==> src/rtl/usb_rx_gen_pkg.sv <==
// Shared types and constants for the USB bit-level receiver.
package usb_rx_gen_pkg;

  // Error classes reported on err_code
  typedef enum logic [1:0] {
    RX_ERR_NONE  = 2'd0,
    RX_ERR_STUFF = 2'd1,
    RX_ERR_ALIGN = 2'd2,
    RX_ERR_OVFL  = 2'd3
  } rx_err_e;

  // Receiver FSM states
  typedef enum logic [2:0] {
    ST_IDLE      = 3'd0,
    ST_DATA      = 3'd1,
    ST_STRIP_EOP = 3'd2,
    ST_ERROR     = 3'd3,
    ST_ABORT     = 3'd4
  } rx_state_e;

  // Minimum decoded zeros closing SYNC for full/low speed and high speed
  localparam int SYNC_ZEROS_FS = 6;
  localparam int SYNC_ZEROS_HS = 12;

  // After this many consecutive ones the transmitter inserts a zero
  localparam int STUFF_RUN = 6;

  // Idle line level (J) as seen on d_i
  localparam logic LINE_J = 1'b0;

endpackage

==> src/rtl/usb_nrzi_unstuff.sv <==
// NRZI decoder and bit unstuffer: turns raw line levels into data bits,
// drops stuffed zeros and flags a seventh consecutive one while running.
module usb_nrzi_unstuff
  import usb_rx_gen_pkg::*;
(
  input  logic i_clk,
  input  logic i_reset_n,
  input  logic i_clk_en,
  input  logic i_d,
  input  logic i_run,
  output logic o_bit,
  output logic o_bit_en,
  output logic o_stuff_err
);

  logic       r_prev_line;
  logic [2:0] r_ones;
  logic       w_dec;
  logic       w_at_limit;

  // A bit is one when the line did not change since the previous bit
  assign w_dec       = (i_d == r_prev_line);
  assign w_at_limit  = i_run && (r_ones == 3'(STUFF_RUN));
  assign o_bit       = w_dec;
  assign o_bit_en    = i_clk_en && !(w_at_limit && !w_dec);
  assign o_stuff_err = i_clk_en && w_at_limit && w_dec;

  // Track the previous line level on every bit strobe
  always_ff @(posedge i_clk or negedge i_reset_n) begin
    if (!i_reset_n) r_prev_line <= LINE_J;
    else if (i_clk_en) r_prev_line <= i_d;
  end

  // Count consecutive decoded ones only while the packet body is running
  always_ff @(posedge i_clk or negedge i_reset_n) begin
    if (!i_reset_n) begin
      r_ones <= '0;
    end else if (!i_run) begin
      r_ones <= '0;
    end else if (i_clk_en) begin
      if (!w_dec) r_ones <= '0;
      else if (!w_at_limit) r_ones <= r_ones + 3'd1;
    end
  end

endmodule

==> src/rtl/usb_rx_gen.sv <==
// USB bit-level receiver: SYNC hunt, byte assembly, per-packet byte count
// and classified sticky error reporting with automatic recovery via ABORT.
module usb_rx_gen
  import usb_rx_gen_pkg::*;
#(
  parameter int SYNC_MIN_ZEROS  = SYNC_ZEROS_FS,
  parameter int MAX_BYTES       = 1027,
  parameter int CNT_W           = 11,
  parameter int ABORT_IDLE_BITS = 8
) (
  input  logic             clk,
  input  logic             reset_n,
  input  logic             clk_en,
  input  logic             d_i,
  input  logic             eop,
  output logic [7:0]       data,
  output logic             valid,
  output logic             active,
  output logic [CNT_W-1:0] byte_cnt,
  output logic             error,
  output logic [1:0]       err_code
);

  localparam int ZW = $clog2(SYNC_MIN_ZEROS + 1);
  localparam int AW = $clog2(ABORT_IDLE_BITS + 1);

  rx_state_e        r_state;
  rx_state_e        w_next;
  rx_err_e          w_err_cause;
  rx_err_e          r_err_code;
  logic [ZW-1:0]    r_zeros;
  logic [AW-1:0]    r_idle_ones;
  logic [2:0]       r_bit_cnt;
  logic [7:0]       r_shift;
  logic [7:0]       r_data;
  logic             r_valid;
  logic [CNT_W-1:0] r_byte_cnt;
  logic             w_active;
  logic             w_error;

  logic w_bit;
  logic w_bit_en;
  logic w_stuff_err;
  logic w_run;
  logic w_sync_done;
  logic w_data_bit;
  logic w_byte_done;
  logic w_ovfl;
  logic w_deliver;
  logic w_abort_done;

  usb_nrzi_unstuff u_nrzi (
    .i_clk       (clk),
    .i_reset_n   (reset_n),
    .i_clk_en    (clk_en),
    .i_d         (d_i),
    .i_run       (w_run),
    .o_bit       (w_bit),
    .o_bit_en    (w_bit_en),
    .o_stuff_err (w_stuff_err)
  );

  // eop wins over any bit arriving in the same cycle, so a byte that
  // completes alongside eop never counts as a data bit
  assign w_run        = (r_state == ST_DATA);
  assign w_sync_done  = (r_state == ST_IDLE) && w_bit_en && w_bit &&
                        (r_zeros >= ZW'(SYNC_MIN_ZEROS));
  assign w_data_bit   = (r_state == ST_DATA) && !eop && w_bit_en && !w_stuff_err;
  assign w_byte_done  = w_data_bit && (r_bit_cnt == 3'd7);
  assign w_ovfl       = w_byte_done && (r_byte_cnt == CNT_W'(MAX_BYTES));
  assign w_deliver    = w_byte_done && !w_ovfl;
  assign w_abort_done = (r_state == ST_ABORT) && w_bit_en && w_bit &&
                        (r_idle_ones == AW'(ABORT_IDLE_BITS - 1));

  assign data     = r_data;
  assign valid    = r_valid;
  assign active   = w_active;
  assign byte_cnt = r_byte_cnt;
  assign error    = w_error;
  assign err_code = r_err_code;

  // State register
  always_ff @(posedge clk or negedge reset_n) begin
    if (!reset_n) r_state <= ST_IDLE;
    else r_state <= w_next;
  end

  // Next-state logic, error classification and state-decoded outputs
  always_comb begin
    w_next      = r_state;
    w_err_cause = RX_ERR_NONE;
    w_active    = 1'b0;
    w_error     = 1'b0;
    unique case (r_state)
      ST_IDLE: begin
        if (w_sync_done) w_next = ST_DATA;
      end
      ST_DATA: begin
        w_active = 1'b1;
        if (eop) begin
          if (r_bit_cnt == 3'd0) begin
            w_next = ST_STRIP_EOP;
          end else begin
            w_next      = ST_ERROR;
            w_err_cause = RX_ERR_ALIGN;
          end
        end else if (w_stuff_err) begin
          w_next      = ST_ERROR;
          w_err_cause = RX_ERR_STUFF;
        end else if (w_ovfl) begin
          w_next      = ST_ERROR;
          w_err_cause = RX_ERR_OVFL;
        end
      end
      ST_STRIP_EOP: begin
        w_active = 1'b1;
        w_next   = ST_IDLE;
      end
      ST_ERROR: begin
        w_error = 1'b1;
        w_next  = ST_ABORT;
      end
      ST_ABORT: begin
        if (w_abort_done) w_next = ST_IDLE;
      end
      default: w_next = ST_IDLE;
    endcase
  end

  // SYNC hunt: saturating count of decoded zeros, only meaningful in IDLE
  always_ff @(posedge clk or negedge reset_n) begin
    if (!reset_n) begin
      r_zeros <= '0;
    end else if ((r_state != ST_IDLE) || w_sync_done) begin
      r_zeros <= '0;
    end else if (w_bit_en) begin
      if (w_bit) r_zeros <= '0;
      else if (r_zeros < ZW'(SYNC_MIN_ZEROS)) r_zeros <= r_zeros + ZW'(1);
    end
  end

  // Consecutive J bits seen while waiting in ABORT
  always_ff @(posedge clk or negedge reset_n) begin
    if (!reset_n) begin
      r_idle_ones <= '0;
    end else if (r_state != ST_ABORT) begin
      r_idle_ones <= '0;
    end else if (w_bit_en) begin
      if (w_bit) r_idle_ones <= r_idle_ones + AW'(1);
      else r_idle_ones <= '0;
    end
  end

  // Byte assembly: bits arrive LSB first and enter at the MSB
  always_ff @(posedge clk or negedge reset_n) begin
    if (!reset_n) begin
      r_shift   <= '0;
      r_bit_cnt <= '0;
    end else if (w_sync_done) begin
      r_bit_cnt <= '0;
    end else if (w_data_bit) begin
      r_shift   <= {w_bit, r_shift[7:1]};
      r_bit_cnt <= r_bit_cnt + 3'd1;
    end
  end

  // Deliver completed bytes one clock after their last bit and count them
  always_ff @(posedge clk or negedge reset_n) begin
    if (!reset_n) begin
      r_data     <= '0;
      r_valid    <= 1'b0;
      r_byte_cnt <= '0;
    end else begin
      r_valid <= w_deliver;
      if (w_deliver) begin
        r_data     <= {w_bit, r_shift[7:1]};
        r_byte_cnt <= r_byte_cnt + CNT_W'(1);
      end else if (w_sync_done) begin
        r_byte_cnt <= '0;
      end
    end
  end

  // Sticky error class: cleared by a completed SYNC, loaded on entry to ERROR
  always_ff @(posedge clk or negedge reset_n) begin
    if (!reset_n) begin
      r_err_code <= RX_ERR_NONE;
    end else if (w_sync_done) begin
      r_err_code <= RX_ERR_NONE;
    end else if ((r_state == ST_DATA) && (w_next == ST_ERROR)) begin
      r_err_code <= w_err_cause;
    end
  end

endmodule

==> config.mk <==
export PLATFORM = ihp-sg13g2
export DESIGN_NAME = usb_rx_gen
export DESIGN_NICKNAME = d
export VERILOG_FILES = /design/src/rtl/usb_rx_gen_pkg.sv /design/src/rtl/usb_nrzi_unstuff.sv /design/src/rtl/usb_rx_gen.sv
export SDC_FILE = /design/constraint.sdc
export NUM_CORES = 1
export LEC_CHECK = 0
export BUFFER_PORTS_ARGS = -buffer_cell sg13g2_buf_4
export CAP_MARGIN = 0
export CORE_MARGIN = 17
export CORE_UTILIZATION = 52
export CTS_CLUSTER_SIZE = 7
export DETAILED_ROUTE_END_ITERATION = 8
export HOLD_SLACK_MARGIN = 0.12
export PLACE_DENSITY = 0.77
export SYNTH_ARGS = -nofsm -noshare
export SYNTH_HDL_FRONTEND = slang
export SYNTH_HIERARCHICAL = 1
export SYNTH_SLANG_ARGS = --single-unit
export TNS_END_PERCENT = 10
==> constraint.sdc <==
create_clock -name clk -period 1.7 [get_ports clk]
set_input_delay 0.34 -clock clk [delete_from_list [all_inputs] [get_ports clk]]
set_output_delay 0.34 -clock clk [all_outputs]
set_load 0.02 [all_outputs]
==> After elaboration in Yosys (flattened, before gate mapping) <==
Index checks and enable logic that the tools add are counted.
Widths: inputs -> output; s select.
{ "totals": {"regBits": 47, "latchBits": 0, "ram_bits": 0, "romBits": 0, "inputBits": 5, "n_memories": 0} }
{ "op_classes": {"n_addsub": 5, "n_mul": 0, "n_div": 0, "n_lt_le_gt_ge": 2, "eq_ne": 13, "n_shift": 0, "mux": 31, "bitwise": 1, "n_reduce_logical": 37} }
{ "ops": {"columns": ["cell", "count"], "rows": [
  ["$mux 3", 15],
  ["$mux 11", 2],
  ["$logic_and 1x1->1", 18],
  ["$mux 2", 7],
  ["$mux 4", 3],
  ["$pmux 3 s4", 1],
  ["$add 11x1->11 const B", 1],
  ["$eq 11x11->1 const B", 1],
  ["$reduce_bool 2->1", 5],
  ["$add 3x1->3 const B", 3],
  ["$eq 3x2->1 const B", 3],
  ["$eq 3x3->1 const B", 3],
  ["$logic_not 3->1", 2],
  ["$ne 3x3->1 const B", 2],
  ["$reduce_and 2->1", 3],
  ["$reduce_bool 3->1", 2],
  ["$logic_not 1->1", 5],
  ["$add 4x1->4 const B", 1],
  ["$eq 4x3->1 const B", 1],
  ["$eq 3x1->1 const B", 1],
  ["$ge 3x3->1 const B", 1],
  ["$lt 3x3->1 const B", 1],
  ["$mux 1", 3],
  ["$ne 2x2->1 const B", 1],
  ["4 further kinds", 4]
]} }

==> Logic depth before layout (Yosys ltp) <==
Gate-level depths: netlist of run 1.
{ "depth": {"word_depth": 17, "mapped_depth": 13} }

==> By module <==
The synthesis of run 1 kept the hierarchy.
{ "by_module_without_submodules": {"columns": ["module", "instances", "cells_per_inst", "area_each_um2", "seq_area_each_um2"], "rows": [
  ["usb_rx_gen", 1, 200, 3768.4, 2057.5],
  ["usb_nrzi_unstuff", 1, 28, 437.3, 196.0]
]} }

==> Worst setup path before layout of run 1 <==
No wires, ideal clock.
{ "synth_path": {"kind": "register to register", "from": "reg r_state[2]", "to": "reg r_byte_cnt[6] (netlist: byte_cnt[6])", "arrival_ns": 1.570, "required_ns": 1.582, "slack_ns": 0.012, "path_stages_with_launch": 13, "path_buffers": 3, "path_cell_list": "dfrbpq_1 -> nand2b_1 -> nor2_1 -> inv_1 -> nor4_1 -> nor2_2 -> and4_1 -> buf_8 -> nand3b_1 -> buf_8 -> and2_1 -> buf_8 -> a21o_1"} }
{ "synth_between": {"word_cells_on_any_way": 21} }
{ "synth_rtl": {"columns": ["element", "line", "source"], "rows": [
  ["start, declared", "usb_rx_gen.sv:27", "rx_state_e r_state;"],
  ["start signal, assigned", "usb_rx_gen.sv:85", "else r_state <= w_next;"],
  ["$eq 3x1->1 (*)", "usb_rx_gen.sv:65", "assign w_run = (r_state == ST_DATA);"],
  ["named net w_run", "usb_rx_gen.sv:44", "logic w_run;"],
  ["$logic_and 1x1->1 (*)", "usb_nrzi_unstuff.sv:23", "assign w_at_limit = i_run && (r_ones == 3'(STUFF_RUN));"],
  ["$logic_and 1x1->1 (*) (2 in series)", "usb_nrzi_unstuff.sv:26", "assign o_stuff_err = i_clk_en && w_at_limit && w_dec;"],
  ["named net w_stuff_err", "usb_rx_gen.sv:43", "logic w_stuff_err;"],
  ["$logic_not 1->1 (*)", "usb_rx_gen.sv:68", "assign w_data_bit = (r_state == ST_DATA) && !eop && w_bit_en && !w_stuff_err;"],
  ["$logic_and 1x1->1 (*)", "usb_rx_gen.sv:68", null],
  ["$logic_and 1x1->1 (*)", "usb_rx_gen.sv:69", "assign w_byte_done = w_data_bit && (r_bit_cnt == 3'd7);"],
  ["$logic_and 1x1->1", "usb_rx_gen.sv:70", "assign w_ovfl = w_byte_done && (r_byte_cnt == CNT_W'(MAX_BYTES));"],
  ["$logic_not 1->1", "usb_rx_gen.sv:71", "assign w_deliver = w_byte_done && !w_ovfl;"],
  ["$logic_and 1x1->1 (*)", "usb_rx_gen.sv:71", null],
  ["$mux 11 or $reduce_bool 2->1 (tied branches)", null, null],
  ["end signal, assigned", "usb_rx_gen.sv:177", "r_byte_cnt <= r_byte_cnt + CNT_W'(1);"],
  ["end, declared", "usb_rx_gen.sv:37", "logic [CNT_W-1:0] r_byte_cnt;"]
]} }
Mark *: on every way through the listed nets, which the timed path passes. The rest lies on a longest branch.
A chain may end at the register's enable or synchronous reset.

==> Final worst setup path of run 1 <==
{ "layout_path": {"from": "reg r_state[0]", "to": "reg r_data[1] (netlist: data[1])"} }
{ "layout_between": {"word_cells_on_any_way": 15} }
{ "layout_rtl": {"columns": ["element", "line", "source"], "rows": [
  ["$eq 3x1->1 (*)", "usb_rx_gen.sv:65", null],
  ["named net w_run", "usb_rx_gen.sv:44", null],
  ["$logic_and 1x1->1 (*)", "usb_nrzi_unstuff.sv:23", null],
  ["$logic_and 1x1->1 (*) (2 in series)", "usb_nrzi_unstuff.sv:26", null],
  ["named net w_stuff_err", "usb_rx_gen.sv:43", null],
  ["$logic_not 1->1 (*)", "usb_rx_gen.sv:68", null],
  ["$logic_and 1x1->1 (*)", "usb_rx_gen.sv:68", null],
  ["$logic_and 1x1->1 (*)", "usb_rx_gen.sv:69", null],
  ["$logic_and 1x1->1", "usb_rx_gen.sv:70", null],
  ["$logic_not 1->1", "usb_rx_gen.sv:71", null],
  ["$logic_and 1x1->1 (*)", "usb_rx_gen.sv:71", null],
  ["end signal, assigned", "usb_rx_gen.sv:176", "r_data <= {w_bit, r_shift[7:1]};"],
  ["end, declared", "usb_rx_gen.sv:35", "logic [7:0] r_data;"]
]} }
Marked as above.

==> metrics.yaml, run 1 <==
r2r_slack_ns: 0.15
ctsLongestPathBuffers: 2
regArea_um2: 2250
crit_required_ns: 1.81
wl_metal2_mm: 3.42
tightest_slew_ns: 0.252
cts_root_buf: "buf_4"
slew_violations: 0
netlist_instances: 228
post-dp-hpwl_mm: 4.88
ios: 29
avgSynthCellArea_um2: 18.4
min_period_over_period_pct: 91.1
nFillCells: 422
max_cap_violations: 0
regToRegEndpoint: "data[1]$_DFFE_PN0P_"
p_per_area_nw_per_um2: 459
setup_violations: 0
insertion_delay_ns: 0.23
yosys_warnings: 4
dieArea_um2: 15400
initial_core_util_pct: 54.2
syn_area_um2: 4210
num_vias: 1752
tap_cells: 0
grt_start_max_net_pins: 9
area_growth_pct: 15.4
path_class: "flop to flop"
max_freq_ghz: 0.646
syn-num-nets: 233
wl_metal4_um: 71
die_x_um: 124
worstSetupEndpointType: "flop"
path_clk_slew_ns: 0.05
dr_wl_metal3_mm: 2.84
fin_nets: 291
cts_tree: "built"
finClkSkew_ns: 0.00657
grt_pass1_vias: 1798
ys_seq_area_share_pct: 53.6
ir_drop_v: 0.00344
fp.dieH_um: 124
cts_buffers: 9
p_total_uw: 2230
timing.rr.start: "r_state[0]$_DFF_PN0_"
leakage_uw: 0.205
cts_sinks: 46
hold_violations: 0
path_max_fanout: 8
yosysUniqueCellTypes: 30
hold_slack_ns: 0.303
ant_nets: 0
diodes: 0
wl_per_cell_um: 22.1
dr.pass1.iters: 4
grt_usage_pct: 6.08
timing.slew.headroom_pct: 90.0
synth_seq_cells: 46
min-delay-path-class: "input pin to asynchronous set/reset pin"
start_kind: "flop"
cp.arrival_ns: 1.66
portBuffers: 28
min_period_ns: 1.55
multiInputGateArea_um2: 1800
drive_gt1_share_pct: 16.1
core_area_um2: 7760
holdBufCountCts: 0
placed_cell_area_um2: 4700
drt_first_iter_violations: 80
grt.overflow.total: 0
h-tree-depth: 3
drc_errors: 0
worstRegToRegCells: 10
avgViaCountPerCell: 6.13
routed_wl_mm: 6.33
place_congestion: 0.458
stdcell_area_um2: 4850
drv_fanout: 0
grt_pass1_wl_mm: 10.6
antenna_found_initial: 0
fp-row-count: 23
outcome: "completed"
[cell type report]
cell class	count	area share [%]
sequential	46	46.4
multi-input combinational	167	37.1
timing repair buffer	54	12.6
clock buffer	9	2.69
inverter	8	0.898
clock inverter	2	0.224
[logic make-up (layout without fill, tap and decap cells)]
kind of cell / count (synthesis) / count (layout) / share of synthesized area [%]
AOI/OAI and AO/OA: 32 / 32 / 7.94
and+or+nand+nor: 110 / 110 / 24.4
muxes: 19 / 19 / 8.24
xor gates and xnor gates: 6 / 6 / 2.07
DFF: 46 / 46 / 53.6
buffers and inverters: 15 / 73 / 3.80
[worst max path at each step]
stage	from	end	cells after the start
after floorplan	r_state[2]$_DFF_PN0_	byte_cnt[6]$_DFFE_PN0P_	12
after global placement	d_i	byte_cnt[10]$_DFFE_PN0P_	10
after detailed placement	d_i	byte_cnt[10]$_DFFE_PN0P_	10
after CTS	r_state[0]$_DFF_PN0_	byte_cnt[10]$_DFFE_PN0P_	11
after global routing	r_state[0]$_DFF_PN0_	data[6]$_DFFE_PN0P_	10
final	r_state[0]$_DFF_PN0_	data[1]$_DFFE_PN0P_	10
[flip-flops by register name, summed over array words and instances, names as in the netlist, 3 cells and up]
signal / cells
u_nrzi/r_ones: 3
r_zeros: 3
data: 8
byte_cnt: 11
r_idle_ones: 4
r_state: 3
r_shift: 7
r_bit_cnt: 3
[Yosys cell counts, drive strengths merged]
cell	n	area, um^2
dfrbpq	46	2250
nand2	22	160
mux2	19	347
nor2	16	120
a21oi	14	127
nand2b	14	127
a21o	9	114
nand3	9	81.6
nand4	9	98.0
inv	8	43.5
nor3	8	72.6
and2	7	63.5
buf	7	116
nand3b	7	88.9
nor2b	5	49.0
o21ai	5	45.4
and4	4	58.1
or2	4	36.3
xnor2	4	58.1
a22oi	3	32.5
nor4	3	43.5
xor2	2	29.0
a221oi	1	14.5
and3	1	12.7
or4	1	14.5
[critical path: stages (launching register included)]
cell and delay [ns]:
dfrbpq_1 0.23, nand2b_1 0.10, nor2_1 0.08, inv_1 0.07
nor4_1 0.25, nor2_2 0.07, and4_1 0.12, nand3b_1 0.07
buf_4 0.13, buf_4 0.13, mux2_1 0.16
[cell usage in the layout, fill, tap and decap left out, drive strengths merged, types with 3 or more instances in the layout]
cell type,count
nor2,16
nand3b,7
dfrbpq,46
nor4,3
mux2,19
and4,4
buf,63
inv,10
nand4,9
nand3,9
and2,7
xnor2,4
or2,4
a21o,9
nand2b,14
nor2b,5
nand2,22
nor3,8
o21ai,5
a21oi,14
a22oi,3
[metal layers]
metal   vias up  GRT usage [%]  part of all wire [%]
Metal1      955              -                     -
Metal3       18           9.15                    45
Metal2      779           16.1                    54
Metal5        -              0                     0
Metal4        0              0                   1.1
[power by group]
part / internal [uW] / switching, uW
logic: 93.4 / 102
registers: 1560 / 43.4
clock network: 198 / 230
[through the flow]
step                      worst slack (ns)  utilization, %  instances  setup TNS (ns)
after floorplan                     0.0120               -        228               0
final                                0.152            62.5        286               0
after global routing               -0.0191            62.5        286          -0.122
after global placement             0.00942            60.6        275               0
after CTS                            0.153            62.4        286               0
after detailed placement           -0.0108            60.6        275         -0.0108
[what timing repair did]
action                     CTS  global route
gates resized for setup      0             2
setup endpoints to repair    0             1
setup buffers                0             0
Note: power is estimated with default switching activity, not from simulation.
==> inputs of run 2 (changes only) <==
- CTS_BUF_LIST: default -> sg13g2_buf_8 sg13g2_buf_16
==> metrics.yaml, run 2 (synthesized netlist as in run 1, its figures left out) <==
portBuffers: 28  # unchanged
regArea_um2: 2250  # unchanged
tap_cells: 0  # unchanged
routed_wl_mm: 6.33  # about the same
layout_commonest_cell: "dfrbpq_1"
grt_pass1_vias: 1792  # -0.33%
worstSetupStartpoint: "r_state[0]$_DFF_PN0_"
grt_pass1_wl_mm: 10.6  # +0.27%
outcome: "completed"
p_total_uw: 2460  # +11%
cts_setup_buffers: 0  # unchanged
initial_core_util_pct: 54.2  # unchanged
crit_required_ns: 1.75  # -0.06 ns
diodes: 0  # unchanged
cts_root_buf: "buf_8"
post-dp-hpwl_mm: 4.88  # unchanged
min-delay-path-class: "flop to flop"
grt_usage_pct: 6.16  # +0.080 points
path_max_fanout: 8  # unchanged
wl_per_cell_um: 22.1  # about the same
insertion_delay_ns: 0.17  # -0.06 ns
cp.arrival_ns: 1.58  # -0.08 ns
cts_tree: "built"
max_freq_ghz: 0.656  # +1.5%
post-place-ws_ns: -0.0108  # unchanged
area_growth_pct: 17.3
cts_sinks: 46  # unchanged
setup_violations: 0  # unchanged
h-tree-depth: 3  # unchanged
dr_wl_metal3_mm: 2.83  # -0.18%
antenna_found_initial: 0  # unchanged
r2r_slack_ns: 0.18  # +0.02 ns
dieArea_um2: 15400  # unchanged
cts_buffers: 9  # unchanged
grt_start_max_net_pins: 9  # unchanged
avgViaCountPerCell: 6.14  # +0.29%
dr.pass1.iters: 4  # unchanged
hold_violations: 0  # unchanged
timing.slew.headroom_pct: 90.7  # +0.75 points
place_congestion: 0.458  # unchanged
num_vias: 1757  # +0.29%
dp_cells: 275  # unchanged
rsz0062_at_grt: "false"
drv_fanout: 0  # unchanged
finClkSkew_ns: 0.00394  # -0.00263 ns
fin_nets: 291  # unchanged
ios: 29  # unchanged
timing.rr.start: "r_state[0]$_DFF_PN0_"
max_cap_violations: 0  # unchanged
die_x_um: 124  # unchanged
regToRegEndpoint: "data[1]$_DFFE_PN0P_"
setup_slack_ns: 0.175  # +0.0232 ns
fp-row-count: 23  # unchanged
min_period_ns: 1.52  # -0.0232 ns
leakage_uw: 0.202  # -1.4%
final_cell_mix: "dfrbpq_1 (46), buf_4 (30), buf_1 (23), nand2_1 (22), mux2_1 (18)"
start_kind: "flop"
wl_metal2_mm: 3.38  # -1.2%
cts_resized: 0  # unchanged
fp.dieH_um: 124  # unchanged
drc_errors: 0  # unchanged
ant_nets: 0  # unchanged
min_period_over_period_pct: 89.7  # -1.4 points
worstSetupEndpointType: "flop"
drt_first_iter_violations: 75  # -6.3%
crit_path_end: "data[1]$_DFFE_PN0P_"
hold_slack_ns: 0.317  # +0.0133 ns
holdBufCountCts: 0  # unchanged
nFillCells: 418  # -0.95%
core_area_um2: 7760  # unchanged
tightest_slew_ns: 0.233  # -0.0188 ns
p_per_area_nw_per_um2: 499  # +8.9%
drive_gt1_share_pct: 15.7  # -0.35 points
instances_no_fill: 286  # unchanged
largest_reg_flops: 11  # unchanged
slew_violations: 0  # unchanged
path_class: "flop to flop"
wl_metal4_um: 111  # +56%
path_clk_slew_ns: 0.03  # -0.02 ns
multiInputGateArea_um2: 1800  # unchanged
worstRegToRegCells: 10  # unchanged
ctsLongestPathBuffers: 2  # unchanged
post-route-util_pct: 63.5  # +1.0 points
ir_drop_v: 0.00392  # +14%
grt.overflow.total: 0  # unchanged
run 2: cell count changes in the layout (fill, tap and decap cells not counted):
cell,previous run,this run
buf_1,22,23
buf_4,39,30
buf_8,0,9
buf_2,2,1
run 2: final cells by class:
cell class | instances | share of cell area [%]
clock inverter | 2 | 0.221
multi-input combinational | 167 | 36.5
timing repair buffer | 54 | 12.4
inverter | 8 | 0.883
clock buffer | 9 | 4.30
sequential | 46 | 45.7
run 2: worst min path at each step:
stage / from / end / slack [ns] / cells past startpoint
global placement: r_shift[1]$_DFFE_PN0P_ / data[0]$_DFFE_PN0P_ / 0.31 / 1
global route: r_shift[6]$_DFFE_PN0P_ / r_shift[5]$_DFFE_PN0P_ / 0.34 / 1
finish: data[6]$_DFFE_PN0P_ / data[6]$_DFFE_PN0P_ / 0.32 / 1
floorplan: r_zeros[1]$_DFFE_PN0P_ / r_zeros[1]$_DFFE_PN0P_ / 0.29 / 2
detailed placement: data[6]$_DFFE_PN0P_ / data[6]$_DFFE_PN0P_ / 0.31 / 1
CTS: data[6]$_DFFE_PN0P_ / data[6]$_DFFE_PN0P_ / 0.32 / 1
run 2: critical path, stage by stage, from the launching register on:
cell and delay (ns):
dfrbpq_1 0.22, nand2b_1 0.10, nor2_1 0.09, inv_1 0.07
nor4_1 0.24, nor2_2 0.07, and4_1 0.12, nand3b_1 0.07
buf_4 0.13, buf_4 0.13, mux2_1 0.16
run 2: per-stage QoR:
| step | area [um^2] | setup TNS [ns] |
|---|---|---|
| global route | 4930 | 0 |
| global placement | 4700 | 0 |
| finish | 4930 | 0 |
| detailed placement | 4700 | -0.0108 |
| floorplan | 4210 | 0 |
| CTS | 4920 | 0 |
run 2: layer usage:
layer   up-vias  global-route usage, %  share of wire (%)
Metal5        -                      0                  0
Metal1      955                      -                  -
Metal3       28                   9.70                 45
Metal4        0                      0                1.8
Metal2      774                   15.7                 53
run 2: power breakdown:
part           switching [uW]  total (uW)  internal [uW]
Clock                     267         660            392
Sequential               43.3        1610           1560
Combinational             102         195           93.2
Total                     413        2460           2050
==> inputs of run 3 (changes only) <==
- MAX_ROUTING_LAYER: default -> Metal4
==> metrics.yaml, run 3 (synthesized netlist as in run 1, its figures left out) <==
final_cell_mix: "dfrbpq_1 (46), buf_4 (30), buf_1 (23), nand2_1 (22), mux2_1 (18)"
fp.dieH_um: 124  # unchanged
path_max_fanout: 5  # -3
cts_sinks: 46  # unchanged
diodes: 0  # unchanged
hold_slack_ns: 0.317  # -0.000110 ns
drt_first_iter_violations: 66  # -12%
seq_power_share_pct: 65.4  # about the same
stdcell_area_um2: 4920  # -0.15%
leakage_uw: 0.202  # +0.16%
drc_errors: 0  # unchanged
path_clk_slew_ns: 0.03  # about the same
cp.buffers_inverters: 2  # -1
cp.arrival_ns: 1.60  # +0.02 ns
placed_cell_area_um2: 4700  # unchanged
grt.overflow.total: 0  # unchanged
cts_root_buf: "buf_8"
path_class: "flop to flop"
internal_power_uw: 2050  # about the same
crit_family: "simple AND/OR/NAND/NOR gates"
crit_path_frequent_cell: "nor2b_1"
max_cap_violations: 0  # unchanged
p_per_area_nw_per_um2: 499  # about the same
tap_cells: 0  # unchanged
drv_fanout: 0  # unchanged
min_period_over_period_pct: 90.6  # +0.87 points
dieArea_um2: 15400  # unchanged
routed_wl_mm: 6.30  # -0.44%
portBuffers: 28  # unchanged
post-route-util_pct: 63.4  # -0.094 points
crit_required_ns: 1.76  # about the same
setup_violations: 0  # unchanged
pwr-share-clk_pct: 26.7  # about the same
outcome: "completed"
wl_per_cell_um: 22.0  # -0.44%
ant_nets: 0  # unchanged
p_total_uw: 2460  # -0.18%
fin_nets: 291  # unchanged
die_x_um: 124  # unchanged
tightest_slew_ns: 0.235  # +0.00188 ns
min-delay-path-class: "flop to flop"
post-place-ws_ns: -0.0108  # unchanged
cts_setup_buffers: 0  # unchanged
initial_core_util_pct: 54.2  # unchanged
place_congestion: 0.564  # +23%
ios: 29  # unchanged
finClkSkew_ns: 0.00247  # -0.00147 ns
fp-row-count: 23  # unchanged
drive_gt1_share_pct: 15.4  # -0.35 points
ir_drop_v: 0.00391  # -0.27%
worstSetupEndpointType: "flop"
cts_tree: "built"
holdBufCountCts: 0  # unchanged
setup_slack_ns: 0.160  # -0.0149 ns
slowest_delay_ns: 0.21  # -0.03 ns
comb_power_share_pct: 7.9  # about the same
grt_pass1_wl_mm: 10.7  # +0.34%
antenna_found_initial: 0  # unchanged
area_growth_pct: 17.1
switching_power_uw: 408  # -1.1%
start_kind: "flop"
swShare_pct: 16.6  # -0.15 points
layout_commonest_cell: "dfrbpq_1"
grt_start_max_net_pins: 9  # unchanged
ctsLongestPathBuffers: 2  # unchanged
avgViaCountPerCell: 6.15  # +0.17%
hold_violations: 0  # unchanged
rsz0062_at_grt: "false"
core_area_um2: 7760  # unchanged
post-dp-hpwl_mm: 4.88  # unchanged
grt_usage_pct: 8.57  # +2.4 points
max_freq_ghz: 0.649  # -0.97%
num_vias: 1760  # +0.17%
timing.slew.headroom_pct: 90.6  # about the same
slew_violations: 0  # unchanged
largest_reg_flops: 11  # unchanged
grt_pass1_vias: 1807  # +0.84%
h-tree-depth: 3  # unchanged
critPathSlowestCell: "dfrbpq_1"
insertion_delay_ns: 0.17  # about the same
min_period_ns: 1.54  # +0.0149 ns
cts_buffers: 9  # unchanged
cts_resized: 0  # unchanged
dr.pass1.iters: 4  # unchanged
worstPathCellList: "nand2b_1, nor2_1, inv_1, nor4_1, nor2b_1, nor2b_1, and4_1, buf_1, nand2_1, nor3_1, mux2_1"
run 3: cell count changes in the layout (fill, tap and decap cells not counted):
cell    previous run  this run
nor3_2             1         0
nor3_1             7         8
run 3: final cells by class:
cell class | count | area (um^2)
clock buffer | 9 | 212
multi-input combinational | 167 | 1790
sequential | 46 | 2250
timing repair buffer | 54 | 611
inverter | 8 | 43.5
clock inverter | 2 | 10.9
fill | 419 | 2840
run 3: final timing paths:
path	start	endpoint	slack, ns	depth (start not counted)
min in group asynchronous	reset_n	u_nrzi/r_ones[1]$_DFFE_PN0P_	0.37	1
hold / removal	data[6]$_DFFE_PN0P_	data[6]$_DFFE_PN0P_	0.32	1
setup / recovery	r_state[0]$_DFF_PN0_	byte_cnt[10]$_DFFE_PN0P_	0.16	11
setup reg to reg	r_state[0]$_DFF_PN0_	byte_cnt[10]$_DFFE_PN0P_	0.16	11
max in group asynchronous	reset_n	data[1]$_DFFE_PN0P_	0.89	3
hold reg to reg	data[6]$_DFFE_PN0P_	data[6]$_DFFE_PN0P_	0.32	1
run 3: layer usage:
metal	global-route usage [%]	part of all wire, %	wire length (um)
Metal5	-	0	0
Metal4	0	1.2	75
Metal3	9.70	45	2850
Metal2	15.6	54	3370
run 3: per-stage QoR:
stage / setup TNS [ns] / instances
floorplan: 0 / 228
global placement: 0 / 275
detailed placement: -0.0108 / 275
CTS: 0 / 286
global route: 0 / 286
finish: 0 / 286
run 3: power groups by stage:
stage | logic, uW | registers, uW | clock network (uW)
finish | 195 | 1610 | 656
global route | 219 | 1610 | 711
CTS | 197 | 1610 | 669
detailed placement | 197 | 1620 | 0
global placement | 193 | 1620 | 0
floorplan | 110 | 1620 | 0
